===== src/rtl/instr_enc_pkg.sv =====
// Shared opcode map, field positions and request payload for the MIPS instruction encoder.
package instr_enc_pkg;

    typedef enum logic [3:0] {
        KIND_RTYPE = 4'd0,
        KIND_ADDI  = 4'd1,
        KIND_SUBI  = 4'd2,
        KIND_ANDI  = 4'd3,
        KIND_ORI   = 4'd4,
        KIND_SLTI  = 4'd5,
        KIND_LW    = 4'd6,
        KIND_LB    = 4'd7,
        KIND_SW    = 4'd8,
        KIND_SB    = 4'd9,
        KIND_BEQ   = 4'd10,
        KIND_BNE   = 4'd11,
        KIND_J     = 4'd12,
        KIND_MOVE  = 4'd13,
        KIND_ILL14 = 4'd14,
        KIND_ILL15 = 4'd15
    } kind_e;

    // Opcodes shared with the control decoder so both maps stay in lockstep.
    localparam logic [5:0] OP_RTYPE = 6'b000000;
    localparam logic [5:0] OP_ADDI  = 6'b000010;
    localparam logic [5:0] OP_SUBI  = 6'b000011;
    localparam logic [5:0] OP_ANDI  = 6'b000100;
    localparam logic [5:0] OP_ORI   = 6'b000101;
    localparam logic [5:0] OP_SLTI  = 6'b000111;
    localparam logic [5:0] OP_LW    = 6'b001000;
    localparam logic [5:0] OP_LB    = 6'b001001;
    localparam logic [5:0] OP_SW    = 6'b010000;
    localparam logic [5:0] OP_SB    = 6'b010001;
    localparam logic [5:0] OP_BEQ   = 6'b100011;
    localparam logic [5:0] OP_BNE   = 6'b100111;
    localparam logic [5:0] OP_J     = 6'b111000;
    localparam logic [5:0] OP_MOVE  = 6'b100000;

    localparam int unsigned OP_MSB    = 31;
    localparam int unsigned OP_LSB    = 26;
    localparam int unsigned RS_MSB    = 25;
    localparam int unsigned RS_LSB    = 21;
    localparam int unsigned RT_MSB    = 20;
    localparam int unsigned RT_LSB    = 16;
    localparam int unsigned RD_MSB    = 15;
    localparam int unsigned RD_LSB    = 11;
    localparam int unsigned FUNCT_MSB = 5;
    localparam int unsigned FUNCT_LSB = 0;
    localparam int unsigned IMM_MSB   = 15;
    localparam int unsigned IMM_LSB   = 0;
    localparam int unsigned TGT_MSB   = 25;
    localparam int unsigned TGT_LSB   = 0;

    typedef struct packed {
        kind_e       kind;
        logic [4:0]  rs;
        logic [4:0]  rt;
        logic [4:0]  rd;
        logic [5:0]  funct;
        logic [15:0] imm;
        logic [25:0] target;
    } instr_req_t;

    typedef enum logic [1:0] {
        ST_IDLE   = 2'd0,
        ST_ACCEPT = 2'd1,
        ST_WRITE  = 2'd2,
        ST_DONE   = 2'd3
    } enc_state_e;

    // Opcode for a kind; illegal kinds map to zero and are flagged separately.
    function automatic logic [5:0] kind_opcode(input kind_e k);
        logic [5:0] op;
        op = OP_RTYPE;
        case (k)
            KIND_ADDI: op = OP_ADDI;
            KIND_SUBI: op = OP_SUBI;
            KIND_ANDI: op = OP_ANDI;
            KIND_ORI:  op = OP_ORI;
            KIND_SLTI: op = OP_SLTI;
            KIND_LW:   op = OP_LW;
            KIND_LB:   op = OP_LB;
            KIND_SW:   op = OP_SW;
            KIND_SB:   op = OP_SB;
            KIND_BEQ:  op = OP_BEQ;
            KIND_BNE:  op = OP_BNE;
            KIND_J:    op = OP_J;
            KIND_MOVE: op = OP_MOVE;
            default:   op = OP_RTYPE;
        endcase
        return op;
    endfunction

endpackage


===== src/rtl/instr_stream_encoder_if.sv =====
// Request handshake and instruction-memory write bus of the stream encoder.
interface instr_stream_encoder_if #(
    parameter int unsigned ADDR_W = 8
);
    logic              req_valid;
    logic              req_ready;
    logic [3:0]        req_kind;
    logic [4:0]        req_rs;
    logic [4:0]        req_rt;
    logic [4:0]        req_rd;
    logic [5:0]        req_funct;
    logic [15:0]       req_imm;
    logic [25:0]       req_target;
    logic              req_last;
    logic              imem_we;
    logic [ADDR_W-1:0] imem_addr;
    logic [31:0]       imem_wdata;

    modport master (
        output req_valid, req_kind, req_rs, req_rt, req_rd, req_funct,
               req_imm, req_target, req_last,
        input  req_ready, imem_we, imem_addr, imem_wdata
    );

    modport slave (
        input  req_valid, req_kind, req_rs, req_rt, req_rd, req_funct,
               req_imm, req_target, req_last,
        output req_ready, imem_we, imem_addr, imem_wdata
    );
endinterface


===== src/rtl/instr_word_encoder.sv =====
// Combinational symbolic-instruction to 32-bit MIPS word encoder.
module instr_word_encoder
    import instr_enc_pkg::*;
(
    input  instr_req_t  req,
    output logic [31:0] word,
    output logic        illegal
);

    // Place fields by instruction format; unused request fields never reach the word.
    always_comb begin
        word    = '0;
        illegal = 1'b0;
        word[OP_MSB:OP_LSB] = kind_opcode(req.kind);
        case (req.kind)
            KIND_RTYPE: begin
                word[RS_MSB:RS_LSB]       = req.rs;
                word[RT_MSB:RT_LSB]       = req.rt;
                word[RD_MSB:RD_LSB]       = req.rd;
                word[FUNCT_MSB:FUNCT_LSB] = req.funct;
            end
            KIND_ADDI, KIND_SUBI, KIND_ANDI, KIND_ORI, KIND_SLTI, KIND_LW,
            KIND_LB, KIND_SW, KIND_SB, KIND_BEQ, KIND_BNE: begin
                word[RS_MSB:RS_LSB]   = req.rs;
                word[RT_MSB:RT_LSB]   = req.rt;
                word[IMM_MSB:IMM_LSB] = req.imm;
            end
            KIND_MOVE: begin
                word[RS_MSB:RS_LSB] = req.rs;
                word[RT_MSB:RT_LSB] = req.rt;
            end
            KIND_J: begin
                word[TGT_MSB:TGT_LSB] = req.target;
            end
            default: begin
                word    = '0;
                illegal = 1'b1;
            end
        endcase
    end

endmodule


===== src/rtl/instr_stream_encoder.sv =====
// Instruction stream encoder/loader: encodes one request per handshake and writes
// it to consecutive instruction-memory words.
// Optional macro INSTR_ENC_CHECKSUM_EN builds a running XOR of written words.
module instr_stream_encoder
    import instr_enc_pkg::*;
#(
    parameter int unsigned ADDR_W    = 8,
    parameter int unsigned BASE_ADDR = 0
) (
    input  logic                 clk,
    input  logic                 reset,
    input  logic                 start,
    instr_stream_encoder_if.slave bus,
    output logic [ADDR_W:0]      count,
    output logic                 done,
    output logic                 error,
    output logic [31:0]          checksum
);

    localparam int unsigned      CNT_W      = ADDR_W + 1;
    localparam logic [ADDR_W:0]  FULL_COUNT = CNT_W'(1) << ADDR_W;
    localparam logic [ADDR_W-1:0] BASE      = ADDR_W'(BASE_ADDR);

    enc_state_e        state_q, state_d;
    instr_req_t        req;
    logic [31:0]       enc_word;
    logic              enc_illegal;
    logic              load_c, err_set_c, wr_done_c, full_c;
    logic              ready_q, we_q, done_q, error_q, last_q;
    logic [ADDR_W-1:0] addr_q;
    logic [31:0]       wdata_q;
    logic [ADDR_W:0]   count_q;

    assign req = '{kind:   kind_e'(bus.req_kind),
                   rs:     bus.req_rs,
                   rt:     bus.req_rt,
                   rd:     bus.req_rd,
                   funct:  bus.req_funct,
                   imm:    bus.req_imm,
                   target: bus.req_target};

    instr_word_encoder u_enc (
        .req     (req),
        .word    (enc_word),
        .illegal (enc_illegal)
    );

    assign full_c = (count_q == FULL_COUNT);

    // Next state and per-cycle actions; start overrides everything including a pending request.
    always_comb begin
        state_d   = state_q;
        load_c    = 1'b0;
        err_set_c = 1'b0;
        wr_done_c = 1'b0;
        if (start) begin
            state_d = ST_ACCEPT;
        end else begin
            case (state_q)
                ST_ACCEPT: begin
                    if (bus.req_valid) begin
                        if (full_c) begin
                            err_set_c = 1'b1;
                            state_d   = ST_DONE;
                        end else if (enc_illegal) begin
                            err_set_c = 1'b1;
                            if (bus.req_last) begin
                                state_d = ST_DONE;
                            end
                        end else begin
                            load_c  = 1'b1;
                            state_d = ST_WRITE;
                        end
                    end
                end
                ST_WRITE: begin
                    wr_done_c = 1'b1;
                    state_d   = last_q ? ST_DONE : ST_ACCEPT;
                end
                default: state_d = state_q;
            endcase
        end
    end

    // State register.
    always_ff @(posedge clk) begin
        if (reset) begin
            state_q <= ST_IDLE;
        end else begin
            state_q <= state_d;
        end
    end

    // Registered handshake, strobe and done flags follow the next state.
    always_ff @(posedge clk) begin
        if (reset) begin
            ready_q <= 1'b0;
            we_q    <= 1'b0;
            done_q  <= 1'b0;
        end else begin
            ready_q <= (state_d == ST_ACCEPT);
            we_q    <= (state_d == ST_WRITE);
            done_q  <= (state_d == ST_DONE);
        end
    end

    // Write word/address, word counter and sticky error.
    always_ff @(posedge clk) begin
        if (reset) begin
            addr_q  <= BASE;
            wdata_q <= '0;
            last_q  <= 1'b0;
            count_q <= '0;
            error_q <= 1'b0;
        end else if (start) begin
            addr_q  <= BASE;
            last_q  <= 1'b0;
            count_q <= '0;
            error_q <= 1'b0;
        end else begin
            if (load_c) begin
                wdata_q <= enc_word;
                last_q  <= bus.req_last;
            end
            if (wr_done_c) begin
                addr_q  <= addr_q + ADDR_W'(1);
                count_q <= count_q + CNT_W'(1);
            end
            if (err_set_c) begin
                error_q <= 1'b1;
            end
        end
    end

`ifdef INSTR_ENC_CHECKSUM_EN
    logic [31:0] csum_q;

    // Running XOR of every word, folded in as its write completes.
    always_ff @(posedge clk) begin
        if (reset || start) begin
            csum_q <= '0;
        end else if (wr_done_c) begin
            csum_q <= csum_q ^ wdata_q;
        end
    end

    assign checksum = csum_q;
`else
    assign checksum = '0;
`endif

    // The strobe is masked by reset so a write in flight is dropped immediately.
    assign bus.req_ready  = ready_q;
    assign bus.imem_we    = we_q & ~reset;
    assign bus.imem_addr  = addr_q;
    assign bus.imem_wdata = wdata_q;
    assign count          = count_q;
    assign done           = done_q;
    assign error          = error_q;

endmodule


===== src/flat_wrapper.sv =====
// flat-port wrapper written by rule: the top's interface ports become plain ports
module instr_stream_encoder_flat import instr_enc_pkg::*;
#(
    parameter int unsigned ADDR_W    = 8,
    parameter int unsigned BASE_ADDR = 0
)
  (clk, reset, start, count, done, error, checksum, bus_req_valid, bus_req_kind, bus_req_rs, bus_req_rt, bus_req_rd, bus_req_funct, bus_req_imm, bus_req_target, bus_req_last, bus_req_ready, bus_imem_we, bus_imem_addr, bus_imem_wdata);
  instr_stream_encoder_if #(.ADDR_W(ADDR_W)) bus_i ();
  input  logic clk;
  input  logic reset;
  input  logic start;
  output logic [ADDR_W:0] count;
  output logic done;
  output logic error;
  output logic [31:0] checksum;
  input wire logic [$bits(bus_i.req_valid)-1:0] bus_req_valid;
  input wire logic [$bits(bus_i.req_kind)-1:0] bus_req_kind;
  input wire logic [$bits(bus_i.req_rs)-1:0] bus_req_rs;
  input wire logic [$bits(bus_i.req_rt)-1:0] bus_req_rt;
  input wire logic [$bits(bus_i.req_rd)-1:0] bus_req_rd;
  input wire logic [$bits(bus_i.req_funct)-1:0] bus_req_funct;
  input wire logic [$bits(bus_i.req_imm)-1:0] bus_req_imm;
  input wire logic [$bits(bus_i.req_target)-1:0] bus_req_target;
  input wire logic [$bits(bus_i.req_last)-1:0] bus_req_last;
  output wire logic [$bits(bus_i.req_ready)-1:0] bus_req_ready;
  output wire logic [$bits(bus_i.imem_we)-1:0] bus_imem_we;
  output wire logic [$bits(bus_i.imem_addr)-1:0] bus_imem_addr;
  output wire logic [$bits(bus_i.imem_wdata)-1:0] bus_imem_wdata;
  assign bus_i.req_valid = bus_req_valid;
  assign bus_i.req_kind = bus_req_kind;
  assign bus_i.req_rs = bus_req_rs;
  assign bus_i.req_rt = bus_req_rt;
  assign bus_i.req_rd = bus_req_rd;
  assign bus_i.req_funct = bus_req_funct;
  assign bus_i.req_imm = bus_req_imm;
  assign bus_i.req_target = bus_req_target;
  assign bus_i.req_last = bus_req_last;
  assign bus_req_ready = bus_i.req_ready;
  assign bus_imem_we = bus_i.imem_we;
  assign bus_imem_addr = bus_i.imem_addr;
  assign bus_imem_wdata = bus_i.imem_wdata;
  instr_stream_encoder #(.ADDR_W(ADDR_W), .BASE_ADDR(BASE_ADDR)) u_core (.clk(clk), .reset(reset), .start(start), .bus(bus_i), .count(count), .done(done), .error(error), .checksum(checksum));
endmodule

===== config.mk =====
export PLATFORM = asap7
export DESIGN_NAME = instr_stream_encoder_flat
export DESIGN_NICKNAME = d
export VERILOG_FILES = /design/src/rtl/instr_enc_pkg.sv /design/src/rtl/instr_stream_encoder_if.sv /design/src/rtl/instr_word_encoder.sv /design/src/rtl/instr_stream_encoder.sv /design/src/flat_wrapper.sv
export SDC_FILE = /design/constraint.sdc
export NUM_CORES = 1
export LEC_CHECK = 0
export BUFFER_PORTS_ARGS = -buffer_cell BUFx4_ASAP7_75t_R
export CAP_MARGIN = 20
export CELL_PAD_IN_SITES_DETAIL_PLACEMENT = 1
export CELL_PAD_IN_SITES_GLOBAL_PLACEMENT = 1
export CORE_MARGIN = 1.5
export CORE_UTILIZATION = 36
export CORNER = BC
export DETAILED_ROUTE_END_ITERATION = 10
export PLACE_DENSITY = 0.84
export SLEW_MARGIN = 20
export SYNTH_ARGS = -nofsm -noshare
export SYNTH_HDL_FRONTEND = slang
export SYNTH_SLANG_ARGS = --single-unit

===== constraint.sdc =====
# times in ps, capacitances in fF
create_clock -name clk -period 202 [get_ports clk]
set_input_delay 20.2 -clock clk [delete_from_list [all_inputs] [get_ports clk]]
set_output_delay 20.2 -clock clk [all_outputs]
set_load 1 [all_outputs]

==> results of run 1 <==
power breakdown:
part | total [mW] | internal, mW | switching, mW | leakage (nW)
clock | 0.206 | 0.0684 | 0.138 | 0.527
combinational | 0.172 | 0.105 | 0.0669 | 29.7
sequential | 0.435 | 0.431 | 0.00421 | 9.21
total | 0.813 | 0.604 | 0.209 | 39.4
metrics by stage:
| stage | instances | total power [mW] | area (um2) | utilization (%) |
|---|---|---|---|---|
| floorplan | 407 | 0.565 | 47.1 | - |
| global placement | 574 | 0.622 | 59.0 | 47.5 |
| detailed placement | 574 | 0.624 | 59.0 | 47.5 |
| CTS | 583 | 0.818 | 59.8 | 48.1 |
| global route | 583 | 0.836 | 59.8 | 48.1 |
| finish | 583 | 0.813 | 59.8 | 48.1 |
how the worst max path moves through the flow:
| stage | from | to | slack, ps |
|---|---|---|---|
| finish | u_core.count[0] | u_core.bus.imem_wdata[4] | 17 |
| global route | u_core.count[0] | u_core.bus.imem_wdata[4] | 10 |
| CTS | u_core.count[0] | u_core.bus.imem_wdata[1] | 20 |
| detailed placement | u_core.count[0] | u_core.bus.imem_wdata[1] | 18 |
| global placement | u_core.count[1] | u_core.bus.imem_wdata[7] | 19 |
| floorplan | u_core.count[5] | u_core.bus.imem_wdata[21] | 23 |
cell type report:
type	instances	area, um2
inverter	64	2.80
clock inverter	3	0.219
tie	32	1.40
tap	82	2.39
timing repair buffer	142	14.3
sequential	56	16.3
clock buffer	5	0.510
multi-input combinational	199	21.9
fill	877	64.5
Yosys cell counts (6+ instances only):
| cell type | count | area [um2] |
|---|---|---|
| INVx1 | 64 | 2.80 |
| DFFHQNx1 | 56 | 16.3 |
| BUFx2 | 43 | 3.13 |
| AO21x1 | 35 | 3.06 |
| OA211x2 | 35 | 4.08 |
| AND3x1 | 16 | 1.40 |
| AO222x2 | 11 | 1.92 |
| OR3x1 | 11 | 0.962 |
| AO22x1 | 10 | 1.31 |
| NOR2x1 | 10 | 0.875 |
| NAND2x1 | 9 | 0.787 |
| AND2x2 | 8 | 0.700 |
| BUFx3 | 7 | 0.612 |
| OAI21x1 | 6 | 0.700 |
worst max-delay path: stages, from the launching register on:
cell and delay (ps):
DFFHQNx1 44, NAND2x1 8, OR5x1 44, NAND2x2 40
OA211x2 32
metal layers:
metal | global-route usage (%) | vias to the layer above
M7 | 0 | -
M6 | 0 | 0
M5 | 2.34 | 0
M4 | 5.04 | 83
M3 | 13.2 | 257
M2 | 13.8 | 1941
M1 | - | 1504
placed cells by master, fill, tap and decap left out, types with 2 or more instances in the layout:
cell type / n
BUFx4: 129
INVx1: 64
DFFHQNx1: 56
OA211x2: 35
AO21x1: 35
TIELOx1: 32
AND3x1: 16
BUFx3: 16
OR3x1: 11
AO222x2: 11
NOR2x1: 10
AO22x1: 10
NAND2x1: 9
AND2x2: 8
OAI21x1: 6
OR4x1: 5
AND4x1: 5
AO32x1: 5
OR5x1: 4
XNOR2x2: 4
OR2x2: 3
OA21x2: 3
INVx3: 3
AND5x1: 2
AOI211x1: 2
AOI21x1: 2
state kept, by name, summed over array words and instances (netlist names):
name,cells
u_core.last_q,1
u_core.bus.req_ready,1
u_core.error,1
u_core.bus.imem_wdata,32
u_core.done,1
u_core.bus.imem_addr,8
u_core.we_q,1
u_core.state_q,2
u_core.count,9
cell families after synthesis:
group                     after synthesis  synth area share, %
DFF                                    56                 35.7
other                                   1               0.0957
buffers and inverters                 120                 16.3
xor gates and xnor gates                5                 1.75
AOI/OAI and AO/OA                     114                 29.1
and+or+nand+nor                        80                 17.0
==> reports/results.ini, run 1 <==
[run_status]
status = finished clean

[drt]
m3_length_um = 533
totalWireLength_mm = 1.20
m2_length_um = 445
m4_wirelength_um = 162
remaining_drc_errors = 0
via_per_inst = 6.49
vias = 3785
dr.pass1.iters = 2
post_drt_wl_per_cell_um = 2.06
top_layer = M5
drt_iter0_drc = 133
final_antenna_net_count = 0

[global_routing]
grt_util_all_layers_pct = 6.98
grt.overflow.total = 0
grt_max_degree = 31
grt_pass1_vias = 3698
grt_pass1_wl_mm = 1.89

[floorplan]
start_util_pct = 36.8
die_x_um = 14.3
num_rows = 41
io_pins = 157
die_area_um2 = 204
die_h_um = 14.3
fp.coreArea_um2 = 124

[sta]
finalSetupViolCount = 0
fmax_ghz = 5.42
worst_slack_ps = 17.3
setup_tns_ps = 0
hold_violations = 0
clock_skew_ps = 3.30
post-route-period-util_pct = 91.4
rsz0062_at_grt = no
worstMarginPinSlew_ps = 83.9
whs_ps = 2.25
period_needed_ps = 185
relSlewSlack_pct = 73.8
final_max_slew_viol_count = 0

[clock_tree]
cts-hold-fix-buffers = 1
clk_path_buf_depth = 2
htree_levels = 2
root_buffer = BUFx4
cts.clk_slew.worst_paths_ps = 23
postCtsSetupBuffers = 0
cts_resized = 0
cts_tree = built
clk_latency_ps = 45
cts_made_buffers = 5
clock_sinks = 56

[place]
place_congestion = 0.538
dpl.hpwl_mm = 1.00
place_ws_ps = 18.0
numPortBuffers = 124

[setup_path]
r2r_slack_ps = 17
reg2reg_to = u_core.bus.imem_wdata[4]
cp-start-kind = flop
worstReg2RegStart = u_core.count[0]
worst-r2r-cell-count = 4
crit_required_ps = 239
crit_fanout = 30
arrival_ps = 222
endpoint_kind = flop
crit_type = reg2reg

[synthesis]
async_flop_share_pct = 0
postSynthAreaPerCell_um2 = 0.122
synth_cell_type_count = 41
synthFlopType = DFFHQNx1
ys_seq_area_share_pct = 35.7
netlist_area_um2 = 45.7
syn_inst = 376
ys_ff_latch = 56
ys_warn_count = 1

[run]
maxCapViolCount = 0

[finish]
drive_gt1_share_pct = 44.7
antennaDiodeCount = 0
area_growth_syn_to_layout_pct = 30.8
fin_nets = 572

[min_path]
worstHoldEndpoint = u_core.bus.imem_wdata[26]
min_path_cells = 3
hp-class = in2reg
worstHoldStart = reset

[pwr]
p_leak_nw = 39.4
p_per_area_nw_per_um2 = 13600
peakVddDrop_mv = 4.03

Power figures use the tool's default switching activity.
==> run 2: changes to the inputs <==
==> constraint.sdc (replaced) <==
# times in ps, capacitances in fF
create_clock -name clk -period 202 [get_ports clk]
set_input_delay 0 -clock clk [delete_from_list [all_inputs] [get_ports clk]]
set_output_delay 0 -clock clk [all_outputs]
set_load 1 [all_outputs]
==> run 2 against run 1 <==
Against the previous run: sequential cell count is the same; global-route usage grew 0.93 points; critical endpoint is now u_core.bus.imem_wdata[28]; combinational power grew 19%; critical path type unchanged; clock-buffer cell count grew 2; die area is the same; largest cell class unchanged.
==> reports/results.ini, run 2 (same netlist as run 1, synthesis figures left out) <==
[run_status]
status = finished clean

[pwr]
p_per_area_nw_per_um2 = 13300  ; -2.2%
p_leak_nw = 42.0  ; +6.6%
total_power_mw = 0.852  ; +4.8%
peakVddDrop_mv = 5.30  ; +32%

[setup_path]
crit_fanout = 30  ; unchanged
crit_required_ps = 239  ; about the same
crit_type = reg2reg
worstReg2RegStart = u_core.count[5]
setup.worst_path.start = u_core.count[5]
arrival_ps = 220  ; -2 ps
endpoint_kind = flop
cp-start-kind = flop

[drt]
final_antenna_net_count = 0  ; unchanged
totalWireLength_mm = 1.35  ; +12%
via_per_inst = 6.39  ; -1.6%
vias = 4095  ; +8.2%
drt_iter0_drc = 98  ; -26%
remaining_drc_errors = 0  ; unchanged
post_drt_wl_per_cell_um = 2.10  ; +2.0%
dr.pass1.iters = 4  ; +2

[floorplan]
die_h_um = 14.3  ; unchanged
io_pins = 157  ; unchanged
die_x_um = 14.3  ; unchanged
die_area_um2 = 204  ; unchanged
num_rows = 41  ; unchanged
start_util_pct = 36.8  ; unchanged
fp.coreArea_um2 = 124  ; unchanged

[min_path]
hp-class = in2reg
worstHoldStart = bus_req_last

[sta]
clock_skew_ps = 2.64  ; -0.660 ps
post-route-period-util_pct = 90.5  ; -0.94 points
period_needed_ps = 183  ; -1.90 ps
worstMarginPinSlew_ps = 107  ; +23.2 ps
finalSetupViolCount = 0  ; unchanged
setup_tns_ps = 0  ; unchanged
whs_ps = 4.62  ; +2.37 ps
relSlewSlack_pct = 66.5  ; -7.2 points
fmax_ghz = 5.47  ; +1.0%
rsz0062_at_grt = no
hold_violations = 0  ; unchanged
worst_slack_ps = 19.2  ; +1.90 ps
final_max_slew_viol_count = 0  ; unchanged

[global_routing]
grt_pass1_vias = 4101  ; +11%
grt.overflow.total = 0  ; unchanged
grt_max_degree = 31  ; unchanged
grt_pass1_wl_mm = 2.12  ; +12%
grt_util_all_layers_pct = 7.91  ; +0.93 points

[clock_tree]
htree_levels = 2  ; unchanged
clk_latency_ps = 45  ; about the same
clock_sinks = 56  ; unchanged
cts_resized = 0  ; unchanged
root_buffer = BUFx4
cts_tree = built
cts_made_buffers = 5  ; unchanged
clk_path_buf_depth = 2  ; unchanged
cts.clk_slew.worst_paths_ps = 22  ; -2 ps

[place]
place_ws_ps = 21.2  ; +3.17 ps
place_congestion = 0.546  ; +1.5%
numPortBuffers = 124  ; unchanged
placed_cell_area_um2 = 58.9  ; -0.25%
dpl.hpwl_mm = 1.01  ; +0.26%

[finish]
fin_nets = 631  ; +10%
antennaDiodeCount = 0  ; unchanged
drive_gt1_share_pct = 50.4  ; +5.7 points
post-route-cell-area_um2 = 64.1  ; +7.1%
area_growth_syn_to_layout_pct = 40.1
final_common_cell = BUFx4
largest_reg_flops = 32  ; unchanged
fillers = 904  ; +3.1%
final_cell_mix = BUFx4, INVx1, BUFx2

[run]
maxCapViolCount = 0  ; unchanged

==> run 2: cell types whose count changed in the layout (fill, tap and decap cells not counted) <==
cell | previous run | this run
BUFx2 | 1 | 61
BUFx4f | 0 | 2
BUFx6f | 1 | 0
INVx3 | 3 | 0
==> run 2: what timing repair did <==
item / CTS / global route
setup endpoints to repair: 0 / 0
hold endpoints to repair: 36 / 0
setup buffers: 0 / 0
hold buffers: 61 / 0
==> run 2: area by class of cell <==
| class | instances | area, um2 | share of cell area, % |
|---|---|---|---|
| tap | 82 | 2.39 | 3.73 |
| multi-input combinational | 199 | 21.9 | 34.2 |
| tie | 32 | 1.40 | 2.18 |
| inverter | 64 | 2.80 | 4.37 |
| sequential | 56 | 16.3 | 25.5 |
| timing repair buffer | 201 | 18.5 | 28.9 |
| clock buffer | 7 | 0.744 | 1.16 |
==> run 2: where the power goes <==
| group | internal, mW | switching, mW |
|---|---|---|
| logic | 0.127 | 0.0761 |
| clock network | 0.0839 | 0.129 |
| registers | 0.431 | 0.00406 |
==> run 2: layer usage <==
layer	global-route usage (%)	routed length, um	share of wire (%)	vias up
M4	5.90	186	14	95
M2	14.5	456	34	2112
M1	-	-	-	1621
M5	1.99	54	4.0	0
M7	0	0	0	-
M6	0	0	0	0
M3	16.3	651	48	267
==> run 2: final timing paths <==
path / to / slack, ps / depth (start not counted)
max: u_core.bus.imem_wdata[28] / 19 / 4
min: u_core.bus.req_ready / 5 / 5
max reg2reg: u_core.bus.imem_wdata[28] / 19 / 4
min reg2reg: u_core.bus.imem_addr[6] / 40 / 1
==> run 2: worst max-delay path, cell delays in order (launching register included) <==
cell,delay (ps)
DFFHQNx1,43
NAND2x1,7
OR5x1,43
NAND2x2,38
OA211x2,33
==> run 2: through the flow <==
stage / instances / util [%]
after floorplan: 407 / -
after global placement: 573 / 47.3
after detailed placement: 573 / 47.3
after CTS: 641 / 51.5
after global routing: 641 / 51.5
final: 641 / 51.5
==> run 3: changes to the inputs <==
--- a/config.mk
+++ b/config.mk
@@ -5,15 +5,16 @@
 export SDC_FILE = /design/constraint.sdc
 export NUM_CORES = 1
 export LEC_CHECK = 0
+export ABC_AREA = 1
 export BUFFER_PORTS_ARGS = -buffer_cell BUFx4_ASAP7_75t_R
 export CAP_MARGIN = 20
 export CELL_PAD_IN_SITES_DETAIL_PLACEMENT = 1
 export CELL_PAD_IN_SITES_GLOBAL_PLACEMENT = 1
 export CORE_MARGIN = 1.5
-export CORE_UTILIZATION = 36
+export CORE_UTILIZATION = 37
 export CORNER = BC
 export DETAILED_ROUTE_END_ITERATION = 10
-export PLACE_DENSITY = 0.84
+export PLACE_DENSITY = 0.85
 export SLEW_MARGIN = 20
 export SYNTH_ARGS = -nofsm -noshare
 export SYNTH_HDL_FRONTEND = slang
==> run 3 against run 2 <==
Against the previous run: die area increased by 3.9%; power increased by 7.9%; sequential share of layout area decreased by 3.0 points; critical path type unchanged.
==> reports/results.ini, run 3 <==
[setup_path]
cp-start-kind = flop
arrival_ps = 236  ; +16 ps
crit_required_ps = 242  ; +3 ps
endpoint_kind = flop
crit_fanout = 12  ; -60%
crit_type = reg2reg

[sta]
final_max_slew_viol_count = 0  ; unchanged
period_needed_ps = 196  ; +13.4 ps
whs_ps = 0.299  ; -4.32 ps
setup_tns_ps = 0  ; unchanged
relSlewSlack_pct = 71.7  ; +5.2 points
clock_skew_ps = 3.03  ; +0.386 ps
worstMarginPinSlew_ps = 90.5  ; -16.6 ps
fmax_ghz = 5.10  ; -6.8%
finalSetupViolCount = 0  ; unchanged
post-route-period-util_pct = 97.1  ; +6.6 points
rsz0062_at_grt = no
hold_violations = 0  ; unchanged

[drt]
remaining_drc_errors = 0  ; unchanged
final_antenna_net_count = 0  ; unchanged
vias = 4451  ; +8.7%
drt_iter0_drc = 39  ; -60%
via_per_inst = 5.81  ; -9.0%
totalWireLength_mm = 1.54  ; +14%
post_drt_wl_per_cell_um = 2.01  ; -4.5%
dr.pass1.iters = 3  ; -1

[finish]
final_common_cell = BUFx2
antennaDiodeCount = 0  ; unchanged
drive_gt1_share_pct = 48.1  ; -2.4 points
final_cell_mix = BUFx2, BUFx4, INVx1
area_growth_syn_to_layout_pct = 47.1
fin_nets = 753  ; +19%
largest_reg_flops = 32  ; unchanged

[place]
numPortBuffers = 124  ; unchanged
place_congestion = 0.563  ; +3.2%
dpl.hpwl_mm = 1.04  ; +3.2%

[clock_tree]
cts_tree = built
clk_latency_ps = 45  ; about the same
cts_made_buffers = 5  ; unchanged
clk_path_buf_depth = 2  ; unchanged
root_buffer = BUFx4
clock_sinks = 56  ; unchanged
cts.clk_slew.worst_paths_ps = 23  ; about the same
cts_resized = 0  ; unchanged
cts-hold-fix-buffers = 130  ; +110%
postCtsSetupBuffers = 0  ; unchanged
htree_levels = 2  ; unchanged

[synthesis]
postSynthAreaPerCell_um2 = 0.116  ; -4.6%
synth_compound_area_share_pct = 31.3  ; +2.2 points
yosysTopAreaCell = DFFHQNx1
ys_ff_latch = 56  ; unchanged
synth-xor-area-share_pct = 0  ; -1.8 points
synthSimpleGateAreaFrac_pct = 16.1  ; -0.94 points
synthFlopType = DFFHQNx1
ys_seq_area_share_pct = 33.1  ; -2.6 points
synth_comb_area_leader = compound AO/OA/AOI/OAI gates
async_flop_share_pct = 0  ; unchanged
synthTopCellsByCount = INVx1, DFFHQNx1, AOI21x1
netlist_area_um2 = 49.3  ; +7.8%
synth.area.top_cells = DFFHQNx1, AOI21x1, INVx1
synth_cell_type_count = 29  ; -29%
ys_warn_count = 1  ; unchanged
synthAdderAreaFrac_pct = 0  ; unchanged
synth_top_cell_area_share_pct = 33.1  ; -2.6 points
syn_inst = 425  ; +13%
synth_most_common_cell = INVx1

[pwr]
peakVddDrop_mv = 3.46  ; -35%
p_per_area_nw_per_um2 = 12700  ; -4.6%
p_leak_nw = 46.4  ; +10%

[global_routing]
grt_pass1_wl_mm = 2.36  ; +11%
grt_util_all_layers_pct = 8.70  ; +0.79 points
grt.overflow.total = 0  ; unchanged
grt_max_degree = 23  ; -26%
grt_pass1_vias = 4610  ; +12%

[floorplan]
die_h_um = 14.5  ; +1.9%
fp.coreArea_um2 = 130  ; +4.9%
die_x_um = 14.5  ; +1.9%
io_pins = 157  ; unchanged
die_area_um2 = 211  ; +3.9%
num_rows = 42  ; +2.4%
start_util_pct = 37.8  ; +1.0 points

[run]
maxCapViolCount = 0  ; unchanged

[run_status]
status = finished clean

[min_path]
hp-class = in2reg

[run 3: changes by cell type after synthesis, sizes merged, moves of 10 or more]
cell / delta
AOI21: +35
INV: +34
OA211: -31
OA21: +30
OAI21: +29
AO21: -24
NAND2: +20
NOR2: +14
OR3: -12
AO222: -11
AOI22: +11
AO22: -10
[run 3: layout make-up]
type	count	area (um2)
fillers	1042	57.9
repair buffers	272	23.8
multi-input cells	216	23.4
flip-flops and latches	56	16.3
inverters	98	4.33
well taps	84	2.45
tie cells	32	1.40
clock buffers	7	0.744
clock inverters	1	0.0729
[run 3: layer usage]
metal / routed length (um) / global-route usage [%]
M2: 582 / 17.7
M3: 764 / 19.0
M4: 124 / 2.86
M5: 67 / 2.31
M6: 0 / 0
M7: 0 / 0
[run 3: worst paths after layout]
kind / from / endpoint / slack [ps] / cells past startpoint
setup reg to reg: u_core.count[0] / u_core.bus.imem_wdata[3] / 6 / 8
hold / removal: start / u_core.bus.imem_addr[2] / 0.3 / 4
setup / recovery: u_core.count[0] / u_core.bus.imem_wdata[3] / 6 / 8
hold reg to reg: u_core.bus.imem_addr[5] / u_core.bus.imem_addr[5] / 45 / 2
[run 3: worst max-delay path, stage by stage, from the launching register on]
cell and delay [ps]:
DFFHQNx1 56, NAND2x2 17, NOR3x1 13, AOI21x1 14, AND2x4 21, BUFx3 27, OAI21x1 12, AOI21x1 10
BUFx2 14
[run 3: cells by family (layout without fill, tap and decap cells)]
kind of cell | after synthesis | after routing
other | 1 | 32
buffers and inverters | 152 | 378
AO/OA/AOI/OAI | 135 | 135
AND/OR/NAND/NOR | 81 | 81
flip-flops | 56 | 56
[run 3: through the flow]
step	util [%]	power [mW]	cell area, um2	setup slack (ps)	cells
final	55.6	0.919	72.5	5.84	766
after CTS	55.4	0.914	72.2	7.92	762
after detailed placement	47.5	0.646	61.9	15.9	624
after floorplan	-	0.583	50.7	19.0	456
after global routing	55.6	0.946	72.5	0.486	766
after global placement	47.5	0.644	61.9	21.7	624
[run 3: report_power, final]
group	internal (mW)	leakage [nW]	switching [mW]
Clock	0.0868	0.603	0.139
Combinational	0.145	36.6	0.113
Sequential	0.431	9.20	0.00419
Total	0.663	46.4	0.256
